The PDK used here is ASAP7 with modified .lib files: the timing, capacitance and power values were changed, while the .lef, .gds and wire RC files are unchanged. All results below are for the modified .lib, and differ from what the original PDK gives.

===== src/rtl/mux_32x1_reg_if.sv =====
// mux_32x1_reg_if: select, 32 data words and registered result of the word mux
interface mux_32x1_reg_if #(
   parameter int WIDTH = 32
);
   logic [4:0]       S;
   logic [WIDTH-1:0] I0, I1, I2, I3, I4, I5, I6, I7;
   logic [WIDTH-1:0] I8, I9, I10, I11, I12, I13, I14, I15;
   logic [WIDTH-1:0] I16, I17, I18, I19, I20, I21, I22, I23;
   logic [WIDTH-1:0] I24, I25, I26, I27, I28, I29, I30, I31;
   logic [WIDTH-1:0] Y;
   modport master (
      output S,
      output I0, I1, I2, I3, I4, I5, I6, I7, I8, I9, I10, I11, I12, I13, I14, I15,
      output I16, I17, I18, I19, I20, I21, I22, I23, I24, I25, I26, I27, I28, I29, I30, I31,
      input  Y
   );
   modport slave (
      input  S,
      input  I0, I1, I2, I3, I4, I5, I6, I7, I8, I9, I10, I11, I12, I13, I14, I15,
      input  I16, I17, I18, I19, I20, I21, I22, I23, I24, I25, I26, I27, I28, I29, I30, I31,
      output Y
   );
endinterface


===== src/rtl/mux_32x1_reg.sv =====
// mux_32x1_reg: registered 32-to-1 word multiplexer for register-file read-port selection
module mux_32x1_reg #(
   parameter int WIDTH = 32
) (
   input logic            clk,
   input logic            reset,
   mux_32x1_reg_if.slave  bus
);
   logic [WIDTH-1:0] y_q, y_d;
   // pick the selected word; reset forces zero, an unknown select yields X in simulation
   always_comb begin
      y_d = '0;
      case (bus.S)
         5'd0:  y_d = bus.I0;
         5'd1:  y_d = bus.I1;
         5'd2:  y_d = bus.I2;
         5'd3:  y_d = bus.I3;
         5'd4:  y_d = bus.I4;
         5'd5:  y_d = bus.I5;
         5'd6:  y_d = bus.I6;
         5'd7:  y_d = bus.I7;
         5'd8:  y_d = bus.I8;
         5'd9:  y_d = bus.I9;
         5'd10: y_d = bus.I10;
         5'd11: y_d = bus.I11;
         5'd12: y_d = bus.I12;
         5'd13: y_d = bus.I13;
         5'd14: y_d = bus.I14;
         5'd15: y_d = bus.I15;
         5'd16: y_d = bus.I16;
         5'd17: y_d = bus.I17;
         5'd18: y_d = bus.I18;
         5'd19: y_d = bus.I19;
         5'd20: y_d = bus.I20;
         5'd21: y_d = bus.I21;
         5'd22: y_d = bus.I22;
         5'd23: y_d = bus.I23;
         5'd24: y_d = bus.I24;
         5'd25: y_d = bus.I25;
         5'd26: y_d = bus.I26;
         5'd27: y_d = bus.I27;
         5'd28: y_d = bus.I28;
         5'd29: y_d = bus.I29;
         5'd30: y_d = bus.I30;
         5'd31: y_d = bus.I31;
         default: y_d = 'x;
      endcase
      if (reset) y_d = '0;
   end
   // single output register; no combinational path from inputs to Y
   always_ff @(posedge clk) begin
      y_q <= y_d;
   end
   assign bus.Y = y_q;
endmodule


===== src/flat_wrapper.sv =====
// flat-port wrapper written by rule: the top's interface ports become plain ports
module mux_32x1_reg_flat 
#(
   parameter int WIDTH = 32
)
  (clk, reset, bus_S, bus_I0, bus_I1, bus_I2, bus_I3, bus_I4, bus_I5, bus_I6, bus_I7, bus_I8, bus_I9, bus_I10, bus_I11, bus_I12, bus_I13, bus_I14, bus_I15, bus_I16, bus_I17, bus_I18, bus_I19, bus_I20, bus_I21, bus_I22, bus_I23, bus_I24, bus_I25, bus_I26, bus_I27, bus_I28, bus_I29, bus_I30, bus_I31, bus_Y);
  mux_32x1_reg_if #(.WIDTH(WIDTH)) bus_i ();
  input logic clk;
  input logic reset;
  input wire logic [$bits(bus_i.S)-1:0] bus_S;
  input wire logic [$bits(bus_i.I0)-1:0] bus_I0;
  input wire logic [$bits(bus_i.I1)-1:0] bus_I1;
  input wire logic [$bits(bus_i.I2)-1:0] bus_I2;
  input wire logic [$bits(bus_i.I3)-1:0] bus_I3;
  input wire logic [$bits(bus_i.I4)-1:0] bus_I4;
  input wire logic [$bits(bus_i.I5)-1:0] bus_I5;
  input wire logic [$bits(bus_i.I6)-1:0] bus_I6;
  input wire logic [$bits(bus_i.I7)-1:0] bus_I7;
  input wire logic [$bits(bus_i.I8)-1:0] bus_I8;
  input wire logic [$bits(bus_i.I9)-1:0] bus_I9;
  input wire logic [$bits(bus_i.I10)-1:0] bus_I10;
  input wire logic [$bits(bus_i.I11)-1:0] bus_I11;
  input wire logic [$bits(bus_i.I12)-1:0] bus_I12;
  input wire logic [$bits(bus_i.I13)-1:0] bus_I13;
  input wire logic [$bits(bus_i.I14)-1:0] bus_I14;
  input wire logic [$bits(bus_i.I15)-1:0] bus_I15;
  input wire logic [$bits(bus_i.I16)-1:0] bus_I16;
  input wire logic [$bits(bus_i.I17)-1:0] bus_I17;
  input wire logic [$bits(bus_i.I18)-1:0] bus_I18;
  input wire logic [$bits(bus_i.I19)-1:0] bus_I19;
  input wire logic [$bits(bus_i.I20)-1:0] bus_I20;
  input wire logic [$bits(bus_i.I21)-1:0] bus_I21;
  input wire logic [$bits(bus_i.I22)-1:0] bus_I22;
  input wire logic [$bits(bus_i.I23)-1:0] bus_I23;
  input wire logic [$bits(bus_i.I24)-1:0] bus_I24;
  input wire logic [$bits(bus_i.I25)-1:0] bus_I25;
  input wire logic [$bits(bus_i.I26)-1:0] bus_I26;
  input wire logic [$bits(bus_i.I27)-1:0] bus_I27;
  input wire logic [$bits(bus_i.I28)-1:0] bus_I28;
  input wire logic [$bits(bus_i.I29)-1:0] bus_I29;
  input wire logic [$bits(bus_i.I30)-1:0] bus_I30;
  input wire logic [$bits(bus_i.I31)-1:0] bus_I31;
  output wire logic [$bits(bus_i.Y)-1:0] bus_Y;
  assign bus_i.S = bus_S;
  assign bus_i.I0 = bus_I0;
  assign bus_i.I1 = bus_I1;
  assign bus_i.I2 = bus_I2;
  assign bus_i.I3 = bus_I3;
  assign bus_i.I4 = bus_I4;
  assign bus_i.I5 = bus_I5;
  assign bus_i.I6 = bus_I6;
  assign bus_i.I7 = bus_I7;
  assign bus_i.I8 = bus_I8;
  assign bus_i.I9 = bus_I9;
  assign bus_i.I10 = bus_I10;
  assign bus_i.I11 = bus_I11;
  assign bus_i.I12 = bus_I12;
  assign bus_i.I13 = bus_I13;
  assign bus_i.I14 = bus_I14;
  assign bus_i.I15 = bus_I15;
  assign bus_i.I16 = bus_I16;
  assign bus_i.I17 = bus_I17;
  assign bus_i.I18 = bus_I18;
  assign bus_i.I19 = bus_I19;
  assign bus_i.I20 = bus_I20;
  assign bus_i.I21 = bus_I21;
  assign bus_i.I22 = bus_I22;
  assign bus_i.I23 = bus_I23;
  assign bus_i.I24 = bus_I24;
  assign bus_i.I25 = bus_I25;
  assign bus_i.I26 = bus_I26;
  assign bus_i.I27 = bus_I27;
  assign bus_i.I28 = bus_I28;
  assign bus_i.I29 = bus_I29;
  assign bus_i.I30 = bus_I30;
  assign bus_i.I31 = bus_I31;
  assign bus_Y = bus_i.Y;
  mux_32x1_reg #(.WIDTH(WIDTH)) u_core (.clk(clk), .reset(reset), .bus(bus_i));
endmodule

===== config.mk =====
export PLATFORM = asap7
export DESIGN_NAME = mux_32x1_reg_flat
export DESIGN_NICKNAME = d
export VERILOG_FILES = /design/src/rtl/mux_32x1_reg_if.sv /design/src/rtl/mux_32x1_reg.sv /design/src/flat_wrapper.sv
export SDC_FILE = /design/constraint.sdc
export NUM_CORES = 1
export LEC_CHECK = 0
export BUFFER_PORTS_ARGS = -buffer_cell BUFx4_ASAP7_75t_R
export CORE_AREA = 1 1 35.3 35.5
export CORNER = WC
export CTS_BUF_LIST = BUFx8_ASAP7_75t_R
export CTS_CLUSTER_DIAMETER = 20
export DETAILED_ROUTE_END_ITERATION = 10
export DIE_AREA = 0 0 36.3 36.5
export GPL_TIMING_DRIVEN = 0
export PLACE_DENSITY = 0.35
export SLEW_MARGIN = 30
export SYNTH_ARGS = -nofsm -noshare
export SYNTH_HDL_FRONTEND = slang
export SYNTH_SLANG_ARGS = --single-unit
export WC_NLDM_LIB_FILES = /design/modified/asap7sc7p5t_AO_RVT_SS_nldm_211120.lib /design/modified/asap7sc7p5t_INVBUF_RVT_SS_nldm_220122.lib /design/modified/asap7sc7p5t_OA_RVT_SS_nldm_211120.lib /design/modified/asap7sc7p5t_SIMPLE_RVT_SS_nldm_211120.lib /design/modified/asap7sc7p5t_SEQ_RVT_SS_nldm_220123.lib

===== constraint.sdc =====
# times in ps, capacitances in fF
create_clock -name clk -period 750 [get_ports clk]
set_input_delay 37.5 -clock clk [delete_from_list [all_inputs] [get_ports clk]]
set_output_delay 37.5 -clock clk [all_outputs]
set_load 10 [all_outputs]

===== asap7_excerpts/config.mk =====
# Excerpt of asap7/config.mk
# A value set with ?= is a default, which the design's own settings replace.
export DONT_USE_CELLS          = *x1p*_ASAP7* *xp*_ASAP7*
export DONT_USE_CELLS          += SDF* ICG*
export IO_PLACER_H             ?= M4
export IO_PLACER_V             ?= M5
export PLACE_DENSITY ?= 0.60
export MIN_ROUTING_LAYER       ?= M2
export MIN_CLK_ROUTING_LAYER   ?= M4
export MAX_ROUTING_LAYER       ?= M7

===== asap7_excerpts/tech.lef =====
# Excerpt of asap7/lef/asap7_tech_1x_201209.lef
LAYER M1
  TYPE ROUTING ;
  DIRECTION VERTICAL ;
  PITCH 0.036 ;
  WIDTH 0.018 ;
END M1
LAYER M2
  TYPE ROUTING ;
  DIRECTION HORIZONTAL ;
  WIDTH 0.018 ;
  PITCH 0.045 0.036 ;
END M2
LAYER M3
  TYPE ROUTING ;
  DIRECTION VERTICAL ;
  PITCH 0.036 ;
  WIDTH 0.018 ;
END M3
LAYER M4
  TYPE ROUTING ;
  DIRECTION HORIZONTAL ;
  PITCH 0.048 ;
  WIDTH 0.024 ;
END M4
LAYER M5
  TYPE ROUTING ;
  DIRECTION VERTICAL ;
  PITCH 0.048 ;
  WIDTH 0.024 ;
END M5
LAYER M6
  TYPE ROUTING ;
  DIRECTION HORIZONTAL ;
  PITCH 0.064 ;
  WIDTH 0.032 ;
END M6
LAYER M7
  TYPE ROUTING ;
  DIRECTION VERTICAL ;
  PITCH 0.064 ;
  WIDTH 0.032 ;
  TYPE ROUTING ;
  DIRECTION VERTICAL ;
END M7
# Excerpt of asap7/lef/asap7sc7p5t_28_R_1x_220121a.lef
SITE asap7sc7p5t
  CLASS CORE ;
  SIZE 0.054 BY 0.270 ;
END asap7sc7p5t

===== asap7_excerpts/setRC.tcl =====
# Excerpt of asap7/setRC.tcl
# kohm/um and fF/um, for estimates until the routed wires are extracted.
set_layer_rc -layer M2 -resistance 4.62311E-02 -capacitance 1.84542E-01
set_layer_rc -layer M3 -resistance 3.63251E-02 -capacitance 1.53955E-01
set_layer_rc -layer M4 -resistance 2.03083E-02 -capacitance 1.89434E-01
set_layer_rc -layer M5 -resistance 1.93005E-02 -capacitance 1.71593E-01
set_layer_rc -layer M6 -resistance 1.18619E-02 -capacitance 1.76146E-01
set_layer_rc -layer M7 -resistance 1.25311E-02 -capacitance 1.47030E-01
set_wire_rc -signal -resistance 3.23151E-02 -capacitance 1.73323E-01
set_wire_rc -clock -resistance 5.13971E-02 -capacitance 1.44549E-01

===== asap7_excerpts/modified/cells.lib =====
/* modified .lib (not the original values) */
/* An excerpt, not the whole library; the values are the modified ones that the flow read. Cells:
   for some kinds of gate, the type with the most instances after synthesis (run 1). It also covers
   part of the worst setup path after synthesis (run 1). Delay tables are given for some arcs of
   that path, cut to the rows and columns near its slews and loads. Where several tables fit an
   arc's edges, the slowest sets its delay; tables that set no delay on this path are left out. The
   other tables are samples, cut to their first index points. All files have the units and
   conditions of the first. Everything else is left out. */
/* /design/modified/asap7sc7p5t_AO_RVT_SS_nldm_211120.lib (modified) */
library (asap7sc7p5t_AO_RVT_SS_nldm_211120) {
  delay_model : table_lookup;
  capacitive_load_unit (1,ff);
  leakage_power_unit : "1pW";
  time_unit : "1ps";
  voltage_unit : "1V";
  nom_voltage : 0.63;
  lu_table_template (delay_template_7x7_x1) {
    variable_1 : input_net_transition;
    variable_2 : total_output_net_capacitance;
  }
  power_lut_template (power_template_7x7_x1) {
    variable_1 : input_transition_time;
    variable_2 : total_output_net_capacitance;
  }
  cell (AO32x1_ASAP7_75t_R) {
    area : 0.11664;
    leakage_power () {
      value : 1522.53;
    }
    pin (Y) {
      direction : output;
      function : "(A1 * A2 * A3) + (B1 * B2)";
      max_capacitance : 46.08;
      timing () {
        related_pin : "A2";
        timing_sense : positive_unate;
        timing_type : combinational;
        when : "(A1 * A3 * B1 * !B2)";
        cell_fall (delay_template_7x7_x1) {
          index_1 ("20, 40, 80");
          index_2 ("0.72, 1.44");
          values ( \
            "77.2732, 86.1439", \
            "85.5184, 94.3682", \
            "100.491, 109.667" \
          );
        }
      }
      internal_power () {
        related_pin : "B2";
        when : "(!A1 * !A2 * !A3 * B1)";
        rise_power (power_template_7x7_x1) {
          index_1 ("5, 10, 20");
          index_2 ("0.72, 1.44");
          values ( \
            "0.0648015, 0.066801", \
            "0.0636969, 0.0657797", \
            "0.0621953, 0.0640538" \
          );
        }
      }
    }
    pin (A1) {
      direction : input;
      capacitance : 0.466978;
    }
    pin (A2) {
      direction : input;
      capacitance : 0.382854;
    }
    pin (A3) {
      direction : input;
      capacitance : 0.431154;
    }
    pin (B1) {
      direction : input;
      capacitance : 0.415392;
    }
    pin (B2) {
      direction : input;
      capacitance : 0.373094;
    }
  }
}
/* /design/modified/asap7sc7p5t_INVBUF_RVT_SS_nldm_220122.lib (modified) */
library (asap7sc7p5t_INVBUF_RVT_SS_nldm_211120) {
  lu_table_template (delay_template_7x7_x1) {
    variable_1 : input_net_transition;
    variable_2 : total_output_net_capacitance;
  }
  cell (BUFx2_ASAP7_75t_R) {
    area : 0.0729;
    leakage_power () {
      value : 1452.14;
    }
    pin (Y) {
      direction : output;
      function : "A";
      max_capacitance : 92.16;
      timing () {
        related_pin : "A";
        timing_sense : positive_unate;
        timing_type : combinational;
        cell_fall (delay_template_7x7_x1) {
          index_1 ("40, 80, 160");
          index_2 ("1.44, 2.88, 5.76, 11.52");
          values ( \
            "72.3805, 80.8084, 95.0509, 121.027", \
            "92.4658, 101.452, 116.243, 142.634", \
            "118.726, 128.676, 144.242, 171.313" \
          );
        }
      }
    }
    pin (A) {
      direction : input;
      capacitance : 0.511565;
    }
  }
  cell (BUFx4f_ASAP7_75t_R) {
    area : 0.11664;
    pin (Y) {
      direction : output;
      function : "A";
      max_capacitance : 184.32;
      timing () {
        related_pin : "A";
        timing_sense : positive_unate;
        timing_type : combinational;
        cell_fall (delay_template_7x7_x1) {
          index_1 ("5, 10");
          index_2 ("2.88, 5.76, 11.52");
          values ( \
            "47.3322, 55.5516, 69.6982", \
            "50.371, 58.6176, 72.7609" \
          );
        }
      }
    }
    pin (A) {
      direction : input;
      capacitance : 0.958098;
    }
  }
  cell (INVx1_ASAP7_75t_R) {
    area : 0.04374;
    leakage_power () {
      value : 876.876;
    }
    pin (Y) {
      direction : output;
      function : "!A";
      max_capacitance : 46.08;
      timing () {
        related_pin : "A";
        timing_sense : negative_unate;
        timing_type : combinational;
        cell_rise (delay_template_7x7_x1) {
          index_1 ("5, 10");
          index_2 ("0.72, 1.44, 2.88");
          values ( \
            "14.606, 21.4963, 35.1017", \
            "17.2071, 24.1449, 37.7659" \
          );
        }
      }
    }
    pin (A) {
      direction : input;
      capacitance : 0.503526;
    }
  }
}
/* /design/modified/asap7sc7p5t_OA_RVT_SS_nldm_211120.lib (modified) */
library (asap7sc7p5t_OA_RVT_SS_nldm_211120) {
  lu_table_template (delay_template_7x7_x1) {
    variable_1 : input_net_transition;
    variable_2 : total_output_net_capacitance;
  }
  cell (OA21x2_ASAP7_75t_R) {
    area : 0.10206;
    leakage_power () {
      value : 2845.08;
    }
    pin (Y) {
      direction : output;
      function : "(A1 * B) + (A2 * B)";
      max_capacitance : 92.16;
      timing () {
        related_pin : "A2";
        timing_sense : positive_unate;
        timing_type : combinational;
        cell_fall (delay_template_7x7_x1) {
          index_1 ("20, 40, 80");
          index_2 ("1.44, 2.88");
          values ( \
            "54.3337, 61.4876", \
            "62.7064, 69.8244", \
            "76.7198, 84.1053" \
          );
        }
      }
    }
    pin (A1) {
      direction : input;
      capacitance : 0.451444;
    }
    pin (A2) {
      direction : input;
      capacitance : 0.477773;
    }
    pin (B) {
      direction : input;
      capacitance : 0.467815;
    }
  }
}
/* /design/modified/asap7sc7p5t_SIMPLE_RVT_SS_nldm_211120.lib (modified) */
library (asap7sc7p5t_SIMPLE_RVT_SS_nldm_211120) {
  lu_table_template (delay_template_7x7_x1) {
    variable_1 : input_net_transition;
    variable_2 : total_output_net_capacitance;
  }
  power_lut_template (power_template_7x7_x1) {
    variable_1 : input_transition_time;
    variable_2 : total_output_net_capacitance;
  }
  cell (AND2x2_ASAP7_75t_R) {
    area : 0.08748;
    pin (Y) {
      direction : output;
      function : "(A * B)";
      max_capacitance : 92.16;
      timing () {
        related_pin : "A";
        timing_sense : positive_unate;
        timing_type : combinational;
        cell_fall (delay_template_7x7_x1) {
          index_1 ("10, 20, 40, 80");
          index_2 ("1.44, 2.88");
          values ( \
            "42.6506, 49.0975", \
            "47.4688, 53.9309", \
            "57.5435, 63.9815", \
            "74.0387, 80.796" \
          );
        }
      }
    }
    pin (A) {
      direction : input;
      capacitance : 0.317722;
    }
    pin (B) {
      direction : input;
      capacitance : 0.348175;
    }
  }
  cell (AND3x1_ASAP7_75t_R) {
    area : 0.08748;
    leakage_power () {
      value : 1643.5;
    }
    pin (Y) {
      direction : output;
      function : "(A * B * C)";
      max_capacitance : 46.08;
    }
    pin (A) {
      direction : input;
      capacitance : 0.389554;
    }
    pin (B) {
      direction : input;
      capacitance : 0.362904;
    }
    pin (C) {
      direction : input;
      capacitance : 0.362344;
    }
  }
  cell (NOR2x2_ASAP7_75t_R) {
    area : 0.1458;
    leakage_power () {
      value : 2705.06;
    }
    pin (Y) {
      direction : output;
      function : "(!A * !B)";
      max_capacitance : 92.16;
      timing () {
        related_pin : "A";
        timing_sense : negative_unate;
        timing_type : combinational;
        cell_rise (delay_template_7x7_x1) {
          index_1 ("5, 10, 20");
          index_2 ("1.44, 2.88, 5.76");
          values ( \
            "20.7188, 27.7281, 41.5677", \
            "23.1273, 30.1854, 44.0767", \
            "27.2874, 34.3909, 48.335" \
          );
        }
      }
    }
    pin (A) {
      direction : input;
      capacitance : 1.77393;
    }
    pin (B) {
      direction : input;
      capacitance : 1.88868;
    }
  }
  cell (OR4x1_ASAP7_75t_R) {
    area : 0.10206;
    leakage_power () {
      value : 1156.9;
    }
    pin (Y) {
      direction : output;
      function : "(A) + (B) + (C) + (D)";
      max_capacitance : 46.08;
      timing () {
        related_pin : "C";
        timing_sense : positive_unate;
        timing_type : combinational;
        cell_fall (delay_template_7x7_x1) {
          index_1 ("20, 40");
          index_2 ("0.72, 1.44, 2.88");
          values ( \
            "114.466, 126.765, 146.457", \
            "121.208, 133.497, 153.212" \
          );
        }
      }
      timing () {
        related_pin : "D";
        timing_sense : positive_unate;
        timing_type : combinational;
        cell_fall (delay_template_7x7_x1) {
          index_1 ("20, 40, 80");
          index_2 ("0.72, 1.44, 2.88");
          values ( \
            "116.425, 128.745, 148.43", \
            "122.639, 134.973, 154.643", \
            "133.329, 145.821, 165.562" \
          );
        }
      }
      internal_power () {
        related_pin : "D";
        rise_power (power_template_7x7_x1) {
          index_1 ("5, 10, 20");
          index_2 ("0.72, 1.44");
          values ( \
            "0.04468, 0.0462317", \
            "0.043677, 0.0451934", \
            "0.0417669, 0.042815" \
          );
        }
      }
    }
    pin (A) {
      direction : input;
      capacitance : 0.426571;
    }
    pin (B) {
      direction : input;
      capacitance : 0.392608;
    }
    pin (C) {
      direction : input;
      capacitance : 0.389507;
    }
    pin (D) {
      direction : input;
      capacitance : 0.404208;
    }
  }
}
/* /design/modified/asap7sc7p5t_SEQ_RVT_SS_nldm_220123.lib (modified) */
library (asap7sc7p5t_SEQ_RVT_SS_nldm_220123) {
  lu_table_template (delay_template_7x7) {
    variable_1 : input_net_transition;
    variable_2 : total_output_net_capacitance;
  }
  power_lut_template (passive_power_template_7x1) {
    variable_1 : input_transition_time;
  }
  cell (DFFHQNx1_ASAP7_75t_R) {
    area : 0.2916;
    leakage_power () {
      value : 2266.73;
    }
    pin (QN) {
      direction : output;
      function : "IQN";
      max_capacitance : 46.08;
      timing () {
        related_pin : "CLK";
        timing_sense : non_unate;
        timing_type : rising_edge;
        cell_rise (delay_template_7x7) {
          index_1 ("5, 10");
          index_2 ("0.72, 1.44, 2.88");
          values ( \
            "77.8497, 86.4842, 100.623", \
            "79.8916, 88.5202, 102.666" \
          );
        }
      }
    }
    pin (CLK) {
      direction : input;
      capacitance : 0.366243;
      internal_power () {
        when : "(!D * !QN)";
        fall_power (passive_power_template_7x1) {
          index_1 ("5, 10, 20");
          values ( \
            "0.392633, 0.390803, 0.387239" \
          );
        }
      }
    }
    pin (D) {
      direction : input;
      capacitance : 0.430275;
    }
    ff (IQN,IQNN) {
      clocked_on : "CLK";
      next_state : "!D";
    }
  }
}

# results with the modified .lib
; ---- After elaboration in Yosys (flattened, before gate mapping)
; Cells that the tools add are included.
[word_totals]
out_inout_bits = 32
in_bits = 1031
wordCells = 34
register_bits = 32
[op_classes]
eq_ne = 31
n_mux = 1
n_reduce_logical = 1
[ops]
columns = operator, count
row1 = $pmux 32 s32, 1
row2 = $eq 5x5->1 const B, 16
row3 = $eq 5x4->1 const B, 8
row4 = $eq 5x3->1 const B, 4
row5 = $eq 5x2->1 const B, 2
row6 = $eq 5x1->1 const B, 1
row7 = $logic_not 5->1, 1

; ---- Logic depth before layout (Yosys ltp)
; Gate-level depths: netlist (run 1).
[logic_depth]
ltp_word = 2
depth_mapped = 9
ltp_nobuf = 6

; ---- Worst setup path before layout (run 1)
; No wires, ideal clock.
[synth_timing]
kind = input to register
start = input bus_S[4]
end = register u_core.y_q[30] (netlist: u_core.bus.Y[30])
n_path_buf = 3
cell_stages = 8
required_time_ps = 738.4
arrival_time_ps = 670.0
slack_ps = 68.4
cell_sequence = BUFx4f AND2x2 BUFx3 BUFx2 AO32x1 OR4x1 OR4x1 OA21x2
[synth_via]
elab_chain_len = 2
word_cells_on_any_way = 33
classes_between = 31 x eq/ne / 1 x mux / 1 x reduce/logical
[synth_rtl]
columns = element, line_no
row1 = start: declaration, flat_wrapper.sv:10  ; input wire logic [$bits(bus_i.S)-1:0] bus_S;
row2 = $eq 5x5->1 (tied with other cells), mux_32x1_reg.sv:13  ; case (bus.S)
row3 = $pmux 32 s32 (*), mux_32x1_reg.sv:13
row4 = end signal: assignment, mux_32x1_reg.sv:52  ; y_q <= y_d;
row5 = end: declaration, mux_32x1_reg.sv:9  ; logic [WIDTH-1:0] y_q, y_d;
; Every way passes the cells marked *; elsewhere a longest branch is shown, timed or not.
; A chain may end at the register's enable or synchronous reset.

; ---- Worst setup path in the final report (run 1)
[layout_timing]
start = input bus_S[0]
end = register u_core.y_q[20] (netlist: u_core.bus.Y[20])
; Same word-level chain as after synthesis.

; ---- Use of the excerpt's cells after synthesis (run 1)
[synth_cell_usage]
columns = lib_cell, count, area_um2
row1 = AO32x1, 367, 42.807
row2 = BUFx2, 124, 9.040
row3 = OR4x1, 91, 9.287
row4 = INVx1, 37, 1.618
row5 = DFFHQNx1, 32, 9.331
row6 = OA21x2, 32, 3.266
row7 = AND3x1, 16, 1.400
row8 = AND2x2, 11, 0.962
row9 = BUFx4f, 3, 0.350
row10 = NOR2x2, 2, 0.292
row11 = types not in the excerpt (12), 193, 26.157
row12 = all cells, 908, 104.509

; ---- Slew, load and delay along the worst setup path after synthesis (run 1)
; No wires, ideal clock.
[synth_launch]
kind = input to register
port_arrival_ps = 37.5
[synth_arcs]
columns = lib_cell, arc, edges, input_slew_ps, fanout, load_cap_fF, cell_delay_ps
row1 = BUFx4f, A -> Y, fall -> fall, 0.0, 10, 5.69, 52.3
row2 = AND2x2, A -> Y, fall -> fall, 38.8, 2, 1.11, 55.5
row3 = BUFx3, A -> Y, fall -> fall, 19.4, 10, 4.91, 67.4
row4 = BUFx2, A -> Y, fall -> fall, 43.0, 10, 3.80, 86.9
row5 = AO32x1, A2 -> Y, fall -> fall, 48.3, 1, 0.39, 84.5
row6 = OR4x1, C -> Y, fall -> fall, 26.2, 1, 0.40, 111.2
row7 = OR4x1, D -> Y, fall -> fall, 37.2, 1, 0.48, 117.6
row8 = OA21x2, A2 -> Y, fall -> fall, 38.7, 1, 0.43, 57.1
[synth_path_end]
arrival_time_ps = 670.0
required_time_ps = 738.4
slack_ps = 68.4

# results with the modified .lib
==> metrics.csv, run 1 <==
stage,metric,value,unit
status,status,"complete, but fails checks",
status,violations,setup timing,
finish,multi_input_area,82.6,um2
grt,grt_start_max_net_pins,12,
sta,final.min_clock_period,771,ps
sta,slew_violations,0,
sta,hold_violations,0,
route,ant_nets,0,
finish,stdcell_count,2353,
floorplan,ios,1063,
placement,place_inst,2325,
route,wire_per_inst,8.49,um
clock_network,clk_path_buf_depth,2,
clock_network,ctsHoldBuffers,0,
finish,syn_to_final_growth,127,%
sta,setup_tns,-153,ps
power_and_ir_drop,power.total,0.000267,W
placement,gp_congestion,0.640,
route,drtIter0Drc,927,
route,drt_pass1_iterations,5,
synth,yosysWarnings,1,
setup_path,path_class,in2reg,
floorplan,num_rows,127,
floorplan,dieArea,1320,um2
synth,synth_cells,908,
setup_path,crit_required,888,ps
sta,grt_setup_unrepaired,yes,
grt,grt_pass1_wl,23400,um
grt,grt_overflow_total,0,
synth,yosysUniqueCellTypes,22,
synth,syn-cell-area,105,um2
finish,largest_register_ffs,32,
clock_network,numCtsBuffers,5,
grt,m2_usage,0.334,
floorplan,die_y,36.5,um
sta,relSlewSlack,0.275,
route,via_per_inst,9.66,
finish,final_common_cell,BUFx4,
finish,antenna-diode-count,0,
min_path,hold_path.class,in2reg,
route,vias,22735,
synth,ys_seq_elements,32,
finish,seqCellArea,9.33,um2
clock_network,clkSinkCount,32,
sta,tightest_slew,232,ps
sta,setup_slack,-21.5,ps
power_and_ir_drop,p_leak,3140,nW
clock_network,ctsRootBufferMaster,BUFx8,
synth,ys_seq_area_frac,0.0893,
grt,grt_busiest_layer,M2,
finish,final_cell_mix,"BUFx4, AO32x1, AO221x1, OR4x1",
grt,grtUsageTotal,0.172,
route,wirelength,20000,um
route,drcViolationCount,0,
floorplan,die_w,36.3,um
sta,setup_viol,17,
finish,fillers,5406,
synth,synth_area_leader_cell,AO32x1,
synth,syn_nets,1939,
clock_network,cts_tree,done,
power_and_ir_drop,power_density,1130,nW/um2
finish,nets,3065,
placement,portBuffers,1062,
grt,gr-usage-m3,0.306,
clock_network,path_clk_slew,50,ps
finish,layout-drive-gt1-share,0.658,
placement,post-place-ws,-350,ps
grt,m4_usage,0.112,
setup_path,setup.worst_path.start_class,input port,
power_and_ir_drop,ir_drop,458,uV
grt,first_global_vias,19505,
synth,syn_avg_cell_area,0.115,um2
sta,fin_crit_sh,1.03,
clock_network,h-tree-depth,2,
floorplan,start_util,0.0890,
setup_path,critPathCaptureType,register,
floorplan,fp.coreArea,1170,um2
synth,yosys.area.top_type_share,0.410,
setup_path,cp_max_fo,10,
synth,yosys-top-cells-area,"AO32x1, AO221x1, DFFHQNx1",
setup_path,worstPathArrival,910,ps
run,maxCapViolCount,0,
sta,timing.fmax,1300,MHz
placement,hpwl,17100,um
## worst max-delay path, stage by stage
cell,delay (ps)
BUFx4,75
BUFx3,84
AND3x1,49
AND3x1,38
BUFx3,97
BUFx12f,101
AO32x1,111
AO221x1,118
OR4x1,126
OA21x2,58
## stage by stage
stage	instance area [um2]	utilization	hold WS (ps)
after floorplan	105	-	78.6
after global placement	222	0.189	175
after detailed placement	227	0.193	175
after CTS	234	0.199	4.78
after global routing	237	0.202	7.00
final	237	0.202	19.7
## per-layer routing
metal  vias to the layer above  wire length (um)  share of wire
M1                        6610                 -              -
M2                       12367              6900           0.35
M3                        2908              8240           0.41
M4                         832              2870           0.14
M5                          12              1940          0.097
M6                           6                19        0.00095
M7                           -                13        0.00065
## final cells by class
cell class / instances / share of cell area
Timing Repair Buffer: 1125 / 0.486
Multi-Input combinational cell: 690 / 0.348
Buffer: 142 / 0.0753
Sequential cell: 32 / 0.0393
Tap cell: 318 / 0.0391
Inverter: 38 / 0.00707
Clock buffer: 5 / 0.00369
Clock inverter: 3 / 0.000922
## worst paths after layout
check / startpoint / to / slack [ps] / cells after the start
setup / recovery: bus_S[0] / u_core.bus.Y[20]$_SDFF_PP0_ / -21 / 10
hold / removal: reset / u_core.bus.Y[31]$_SDFF_PP0_ / 20 / 3
## logic make-up (layout without fill, tap and decap cells)
group / Yosys count / count (layout) / share of synthesized area
DFF: 32 / 32 / 0.0893
and+or+nand+nor: 146 / 146 / 0.143
buffers and inverters: 186 / 1313 / 0.125
AOI/OAI and AO/OA: 544 / 544 / 0.643
## report_power, final
group / switching, W / internal, W
clock: 0.0000203 / 0.0000115
sequential: 0.00000198 / 0.0000405
combinational: 0.000101 / 0.0000882
## cells in the mapped netlist
| library cell | number |
|---|---|
| INVx2 | 1 |
| NOR2x1 | 1 |
| AND4x1 | 8 |
| AND2x4 | 2 |
| BUFx6f | 3 |
| NOR3x1 | 1 |
| DFFHQNx1 | 32 |
| AO221x1 | 143 |
| OR5x1 | 8 |
| OR4x1 | 91 |
| AND5x1 | 5 |
| AND2x2 | 11 |
| OA21x2 | 32 |
| BUFx2 | 124 |
| AO32x1 | 367 |
| AND3x1 | 16 |
| AND3x2 | 1 |
| INVx1 | 37 |
| NOR2x2 | 2 |
| BUFx3 | 18 |
| BUFx4f | 3 |
| AO22x1 | 2 |
## what timing repair did
item | in CTS | in global routing
resized for setup | 179 | 53
pin swaps | 31 | 29
setup buffers | 12 | 11
cloned | 4 | 2
setup endpoints to repair | 31 | 29
Power figures use the tool's default switching activity.
==> inputs of run 2 (changes only) <==
CTS_BUF_LIST = BUFx16f_ASAP7_75t_R   (was BUFx8_ASAP7_75t_R)
# results with the modified .lib
==> run 2 against run 1 <==
The flow still finishes with violations (setup timing); sequential cell count stayed put; power is 7.5% higher; highest routed layer unchanged; non-clock buffer count is 25 higher; largest power group unchanged; critical path type unchanged; first-iteration DRC count is 7.6% lower; maximum frequency is 0.39% higher.
==> metrics.csv, run 2 (same netlist as run 1, synthesis figures left out) <==
stage,metric,value,unit,change
placement,gp_congestion,0.640,,unchanged
grt,first_global_vias,19765,,+1.3%
finish,antenna-diode-count,0,,unchanged
route,wire_per_inst,8.46,um,-0.39%
setup_path,crit_required,853,ps,-35 ps
route,m3_length,8280,um,+0.46%
floorplan,die_w,36.3,um,unchanged
clock_network,ctsHoldBuffers,0,,unchanged
sta,fin_crit_sh,1.02,,-0.00396
finish,stdcell_count,2378,,+1.1%
placement,hpwl,17100,um,unchanged
finish,final_util,0.208,,+0.00563
clock_network,cts_tree,done,,
sta,final.min_clock_period,769,ps,-2.97 ps
setup_path,worstPathArrival,872,ps,-38 ps
status,violations,setup timing,,
floorplan,num_rows,127,,unchanged
floorplan,start_util,0.0890,,unchanged
route,drt_pass1_iterations,5,,unchanged
sta,setup_viol,8,,-9
route,drcViolationCount,0,,unchanged
status,status,"complete, but fails checks",,
finish,layout-drive-gt1-share,0.666,,+0.00755
clock_network,h-tree-depth,2,,unchanged
finish,syn_to_final_growth,133,%,
sta,relSlewSlack,0.247,,-0.0282
sta,setup_tns,-73.3,ps,+79.4 ps
sta,hold_violations,0,,unchanged
grt,grt_pass1_wl,23700,um,+1.2%
clock_network,clkSinkCount,32,,unchanged
grt,grtUsageTotal,0.174,,+0.00202
power_and_ir_drop,ir_drop,558,uV,+22%
placement,place_inst,2325,,unchanged
route,wl_m4,2930,um,+2.1%
grt,grt_overflow_total,0,,unchanged
placement,post-place-ws,-350,ps,unchanged
finish,final_cell_mix,"BUFx4, AO32x1, AO221x1, OR4x1, BUFx6f",,
setup_path,critPathCaptureType,register,,
sta,grt_setup_unrepaired,yes,,
power_and_ir_drop,p_leak,3310,nW,+5.3%
grt,grt_start_max_net_pins,12,,unchanged
setup_path,path_class,in2reg,,
clock_network,clk_path_buf_depth,2,,unchanged
sta,timing.fmax,1300,MHz,+0.39%
route,drtIter0Drc,857,,-7.6%
route,wirelength,20100,um,+0.67%
floorplan,dieArea,1320,um2,unchanged
route,via_per_inst,9.56,,-1.1%
clock_network,numCtsBuffers,5,,unchanged
placement,placed_cell_area,227,um2,unchanged
clock_network,path_clk_slew,31,ps,-19 ps
setup_path,cp_max_fo,10,,unchanged
route,vias,22728,,-0.031%
route,ant_nets,0,,unchanged
min_path,hold_path.class,in2reg,,
setup_path,setup.worst_path.start_class,input port,,
finish,final_area,244,um2,+2.8%
sta,tightest_slew,241,ps,+9.03 ps
sta,setup_slack,-18.5,ps,+2.97 ps
route,wl_m2,6880,um,-0.20%
floorplan,die_y,36.5,um,unchanged
finish,largest_register_ffs,32,,unchanged
finish,final_common_cell,BUFx4,,
finish,nets,3090,,+0.82%
sta,slew_violations,0,,unchanged
floorplan,ios,1063,,unchanged
clock_network,ctsRootBufferMaster,BUFx16f,,
placement,portBuffers,1062,,unchanged
floorplan,fp.coreArea,1170,um2,unchanged
power_and_ir_drop,power_density,1180,nW/um2,+4.5%
run,maxCapViolCount,0,,unchanged
run 2: cell types whose count changed in the layout (fill, tap and decap cells not counted), sizes merged:
| cell | previous run | this run |
|---|---|---|
| INV | 41 | 40 |
| BUF | 1272 | 1298 |
run 2: critical path: stages:
cell and delay [ps]:
BUFx4f 58, INVx1 48, AND3x1 52, BUFx6f 74
BUFx12f 77, BUFx2 115, AO32x1 121, OR4x1 182
OA21x2 92
run 2: cell type report:
class | count | area [um2]
plain buffers | 140 | 19.5
clock buffers | 6 | 1.92
clock inverters | 2 | 0.117
fillers | 5416 | 930
inverters | 38 | 1.71
multi-input cells | 690 | 83.4
flip-flops and latches | 32 | 9.33
well taps | 318 | 9.27
repair buffers | 1152 | 119
run 2: power breakdown:
| group | leakage [nW] | internal, W | total (W) | switching [W] |
|---|---|---|---|---|
| clock | 34.4 | 0.0000259 | 0.0000489 | 0.0000229 |
| combinational | 3210 | 0.0000902 | 0.000195 | 0.000102 |
| sequential | 64.8 | 0.0000407 | 0.0000427 | 0.00000197 |
run 2: worst paths after layout:
check	endpoint	depth (start not counted)	start	slack (ps)
setup / recovery	u_core.bus.Y[14]$_SDFF_PP0_	9	bus_S[3]	-19
hold / removal	u_core.bus.Y[31]$_SDFF_PP0_	3	reset	53
run 2: metal layers:
layer | vias to the layer above | global-route usage | part of all wire
M5 | 13 | 0.102 | 0.098
M2 | 12174 | 0.336 | 0.34
M6 | 10 | 0.00221 | 0.0013
M3 | 3023 | 0.309 | 0.41
M7 | - | 0.00116 | 0.00085
M4 | 849 | 0.114 | 0.15
M1 | 6659 | - | -
run 2: per-stage QoR:
stage          total power (W)  hold WS, ps
3_3_place_gp          0.000227          175
5_1_grt               0.000296         46.9
2_1_floorplan         0.000102         78.6
3_5_place_dp          0.000229          175
6_report              0.000287         52.9
4_1_cts               0.000288         38.9
run 2: repair_timing:
action / 4_1_cts / 5_1_grt
gates resized for setup: 289 / 20
gates cloned: 11 / 1
setup buffers: 40 / 2
setup endpoints to repair: 32 / 26
pin swaps: 47 / 26
hold endpoints to repair: 0 / 0
==> inputs of run 3 (changes only) <==
ABC_CLOCK_PERIOD_IN_PS = 750   (was default)
SETUP_SLACK_MARGIN = 50.0   (was default)
# results with the modified .lib
==> run 3 against run 2 <==
The run still ends with setup timing unresolved; maximum frequency grew 1.3%; worst setup slack improved by 10 ps; die area is the same; non-clock buffer count increased by 18; via count is 1.3% higher; sequential power is essentially flat; design area grew 2.1%; routed wire length increased by 0.37%; first-iteration DRC count increased by 5.6%; hold slack better by 3.2 ps; largest cell class unchanged; highest routed layer unchanged.
==> metrics.csv, run 3 (same netlist as run 1, synthesis figures left out) <==
stage,metric,value,unit,change
finish,layout-drive-gt1-share,0.668,,+0.00242
clock_network,clk_path_buf_depth,2,,unchanged
grt,grtUsageTotal,0.174,,+0.000589
clock_network,ctsRootBufferMaster,BUFx16f,,
floorplan,die_w,36.3,um,unchanged
setup_path,cp.buffers_inverters,4,,-1
placement,portBuffers,1062,,unchanged
finish,largest_register_ffs,32,,unchanged
floorplan,num_rows,127,,unchanged
grt,grt_pass1_wl,23700,um,+0.30%
floorplan,start_util,0.0890,,unchanged
sta,hold_violations,0,,unchanged
route,via_per_inst,9.61,,+0.55%
grt,grt_overflow_total,0,,unchanged
finish,nets,3108,,+0.58%
floorplan,dieArea,1320,um2,unchanged
floorplan,ios,1063,,unchanged
clock_network,ctsHoldBuffers,0,,unchanged
power_and_ir_drop,combPwrFrac,0.685,,+0.004
clock_network,h-tree-depth,2,,unchanged
route,ant_nets,0,,unchanged
sta,fin_crit_sh,1.01,,-0.0133
grt,first_global_vias,19830,,+0.33%
route,drt_pass1_iterations,7,,+2
power_and_ir_drop,p_sw,0.000128,W,+1.2%
status,violations,setup timing,,
power_and_ir_drop,ir_drop,560,uV,+0.36%
sta,tightest_slew,230,ps,-11.1 ps
route,wire_per_inst,8.43,um,-0.38%
power_and_ir_drop,power_density,1170,nW/um2,-0.73%
finish,antenna-diode-count,0,,unchanged
sta,timing.fmax,1320,MHz,+1.3%
run,maxCapViolCount,0,,unchanged
power_and_ir_drop,seqPwrFrac,0.147,,-0.002
power_and_ir_drop,p_clk_frac,0.168,,-0.002
finish,syn_to_final_growth,138,%,
min_path,hold_path.class,in2reg,,
sta,setup_slack,-8.51,ps,+10.0 ps
route,vias,23026,,+1.3%
power_and_ir_drop,power.total,0.000291,W,+1.4%
finish,final_common_cell,BUFx4,,
clock_network,clkSinkCount,32,,unchanged
placement,hpwl,17100,um,unchanged
sta,slew_violations,0,,unchanged
power_and_ir_drop,intPower,0.000159,W,+1.4%
finish,final_cell_mix,"BUFx4, AO32x1, AO221x1, OR4x1, BUFx6f",,
setup_path,path_class,in2reg,,
sta,grt_setup_unrepaired,yes,,
setup_path,crit_family,buffers and inverters,,
sta,relSlewSlack,0.282,,+0.0347
finish,stdcell_count,2396,,+0.76%
setup_path,setup.worst_path.start_class,input port,,
power_and_ir_drop,p_leak,3460,nW,+4.5%
route,drtIter0Drc,905,,+5.6%
setup_path,cp_slowest_cell,OR4x1,,
route,drcViolationCount,0,,unchanged
floorplan,fp.coreArea,1170,um2,unchanged
power_and_ir_drop,switching_share,0.441,,-0.000797
clock_network,numCtsBuffers,5,,unchanged
setup_path,critPathCaptureType,register,,
floorplan,die_y,36.5,um,unchanged
status,status,"complete, but fails checks",,
setup_path,cpPeakStageDelay,140,ps,-42 ps
setup_path,path_cells,BUFx12f -> BUFx12f -> NOR2x2 -> BUFx6f -> AND3x4 -> BUFx2 -> AO32x1 -> AO221x1 -> OR4x1 -> OA21x2,,
clock_network,path_clk_slew,31,ps,about the same
setup_path,worstPathArrival,863,ps,-9 ps
setup_path,crit_required,855,ps,about the same
placement,place_inst,2325,,unchanged
sta,setup_viol,3,,-5
grt,grt_start_max_net_pins,12,,unchanged
setup_path,cp_common_cell,BUFx12f,,
setup_path,cp_max_fo,10,,unchanged
sta,final.min_clock_period,759,ps,-10.0 ps
placement,gp_congestion,0.640,,unchanged
clock_network,cts_tree,done,,
route,wirelength,20200,um,+0.37%
-- run 3: timing repair --
item                       CTS  global route
setup buffers               50             1
setup endpoints to repair   32            32
cloned                      14             0
pin swaps                   76            35
gates resized for setup    335            41
-- run 3: power by group through the flow --
| stage | clock network [W] | registers, W | logic (W) |
|---|---|---|---|
| 2_1_floorplan | 0 | 0.0000430 | 0.0000594 |
| 3_3_place_gp | 0 | 0.0000440 | 0.000183 |
| 3_5_place_dp | 0 | 0.0000439 | 0.000185 |
| 4_1_cts | 0.0000505 | 0.0000427 | 0.000197 |
| 5_1_grt | 0.0000523 | 0.0000429 | 0.000204 |
| 6_report | 0.0000489 | 0.0000427 | 0.000199 |
-- run 3: final timing paths --
check                    start                          end  slack [ps]  cells after the start
worst min-delay path     reset  u_core.bus.Y[31]$_SDFF_PP0_          56                      3
worst max-delay path  bus_S[4]  u_core.bus.Y[19]$_SDFF_PP0_          -9                     10
-- run 3: stage by stage --
stage	setup TNS, ps	hold WS (ps)	utilization	cell area (um2)	setup slack [ps]
after global routing	-65.7	46.9	0.212	249	-16.0
after CTS	0	38.9	0.210	247	0.840
after detailed placement	-8295	175	0.193	227	-350
after global placement	-9472	175	0.189	222	-360
final	-14.5	56.1	0.212	249	-8.51
after floorplan	0	78.6	-	105	68.4
-- run 3: per-layer routing --
layer / global-route usage / routed length, um / vias to the layer above
M5: 0.106 / 2030 / 10
M1: - / - / 6695
M4: 0.115 / 2950 / 845
M3: 0.309 / 8290 / 3020
M2: 0.335 / 6890 / 12452
M7: 0.000705 / 9 / -
M6: 0.00127 / 16 / 4
-- run 3: cell type report --
class | instances | area, um2
Inverter | 38 | 1.69
Sequential cell | 32 | 9.33
Timing Repair Buffer | 1165 | 121
Tap cell | 318 | 9.27
Clock buffer | 6 | 1.92
Multi-Input combinational cell | 690 | 83.8
Clock inverter | 2 | 0.117
Buffer | 145 | 22.1
Fill cell | 5401 | 925
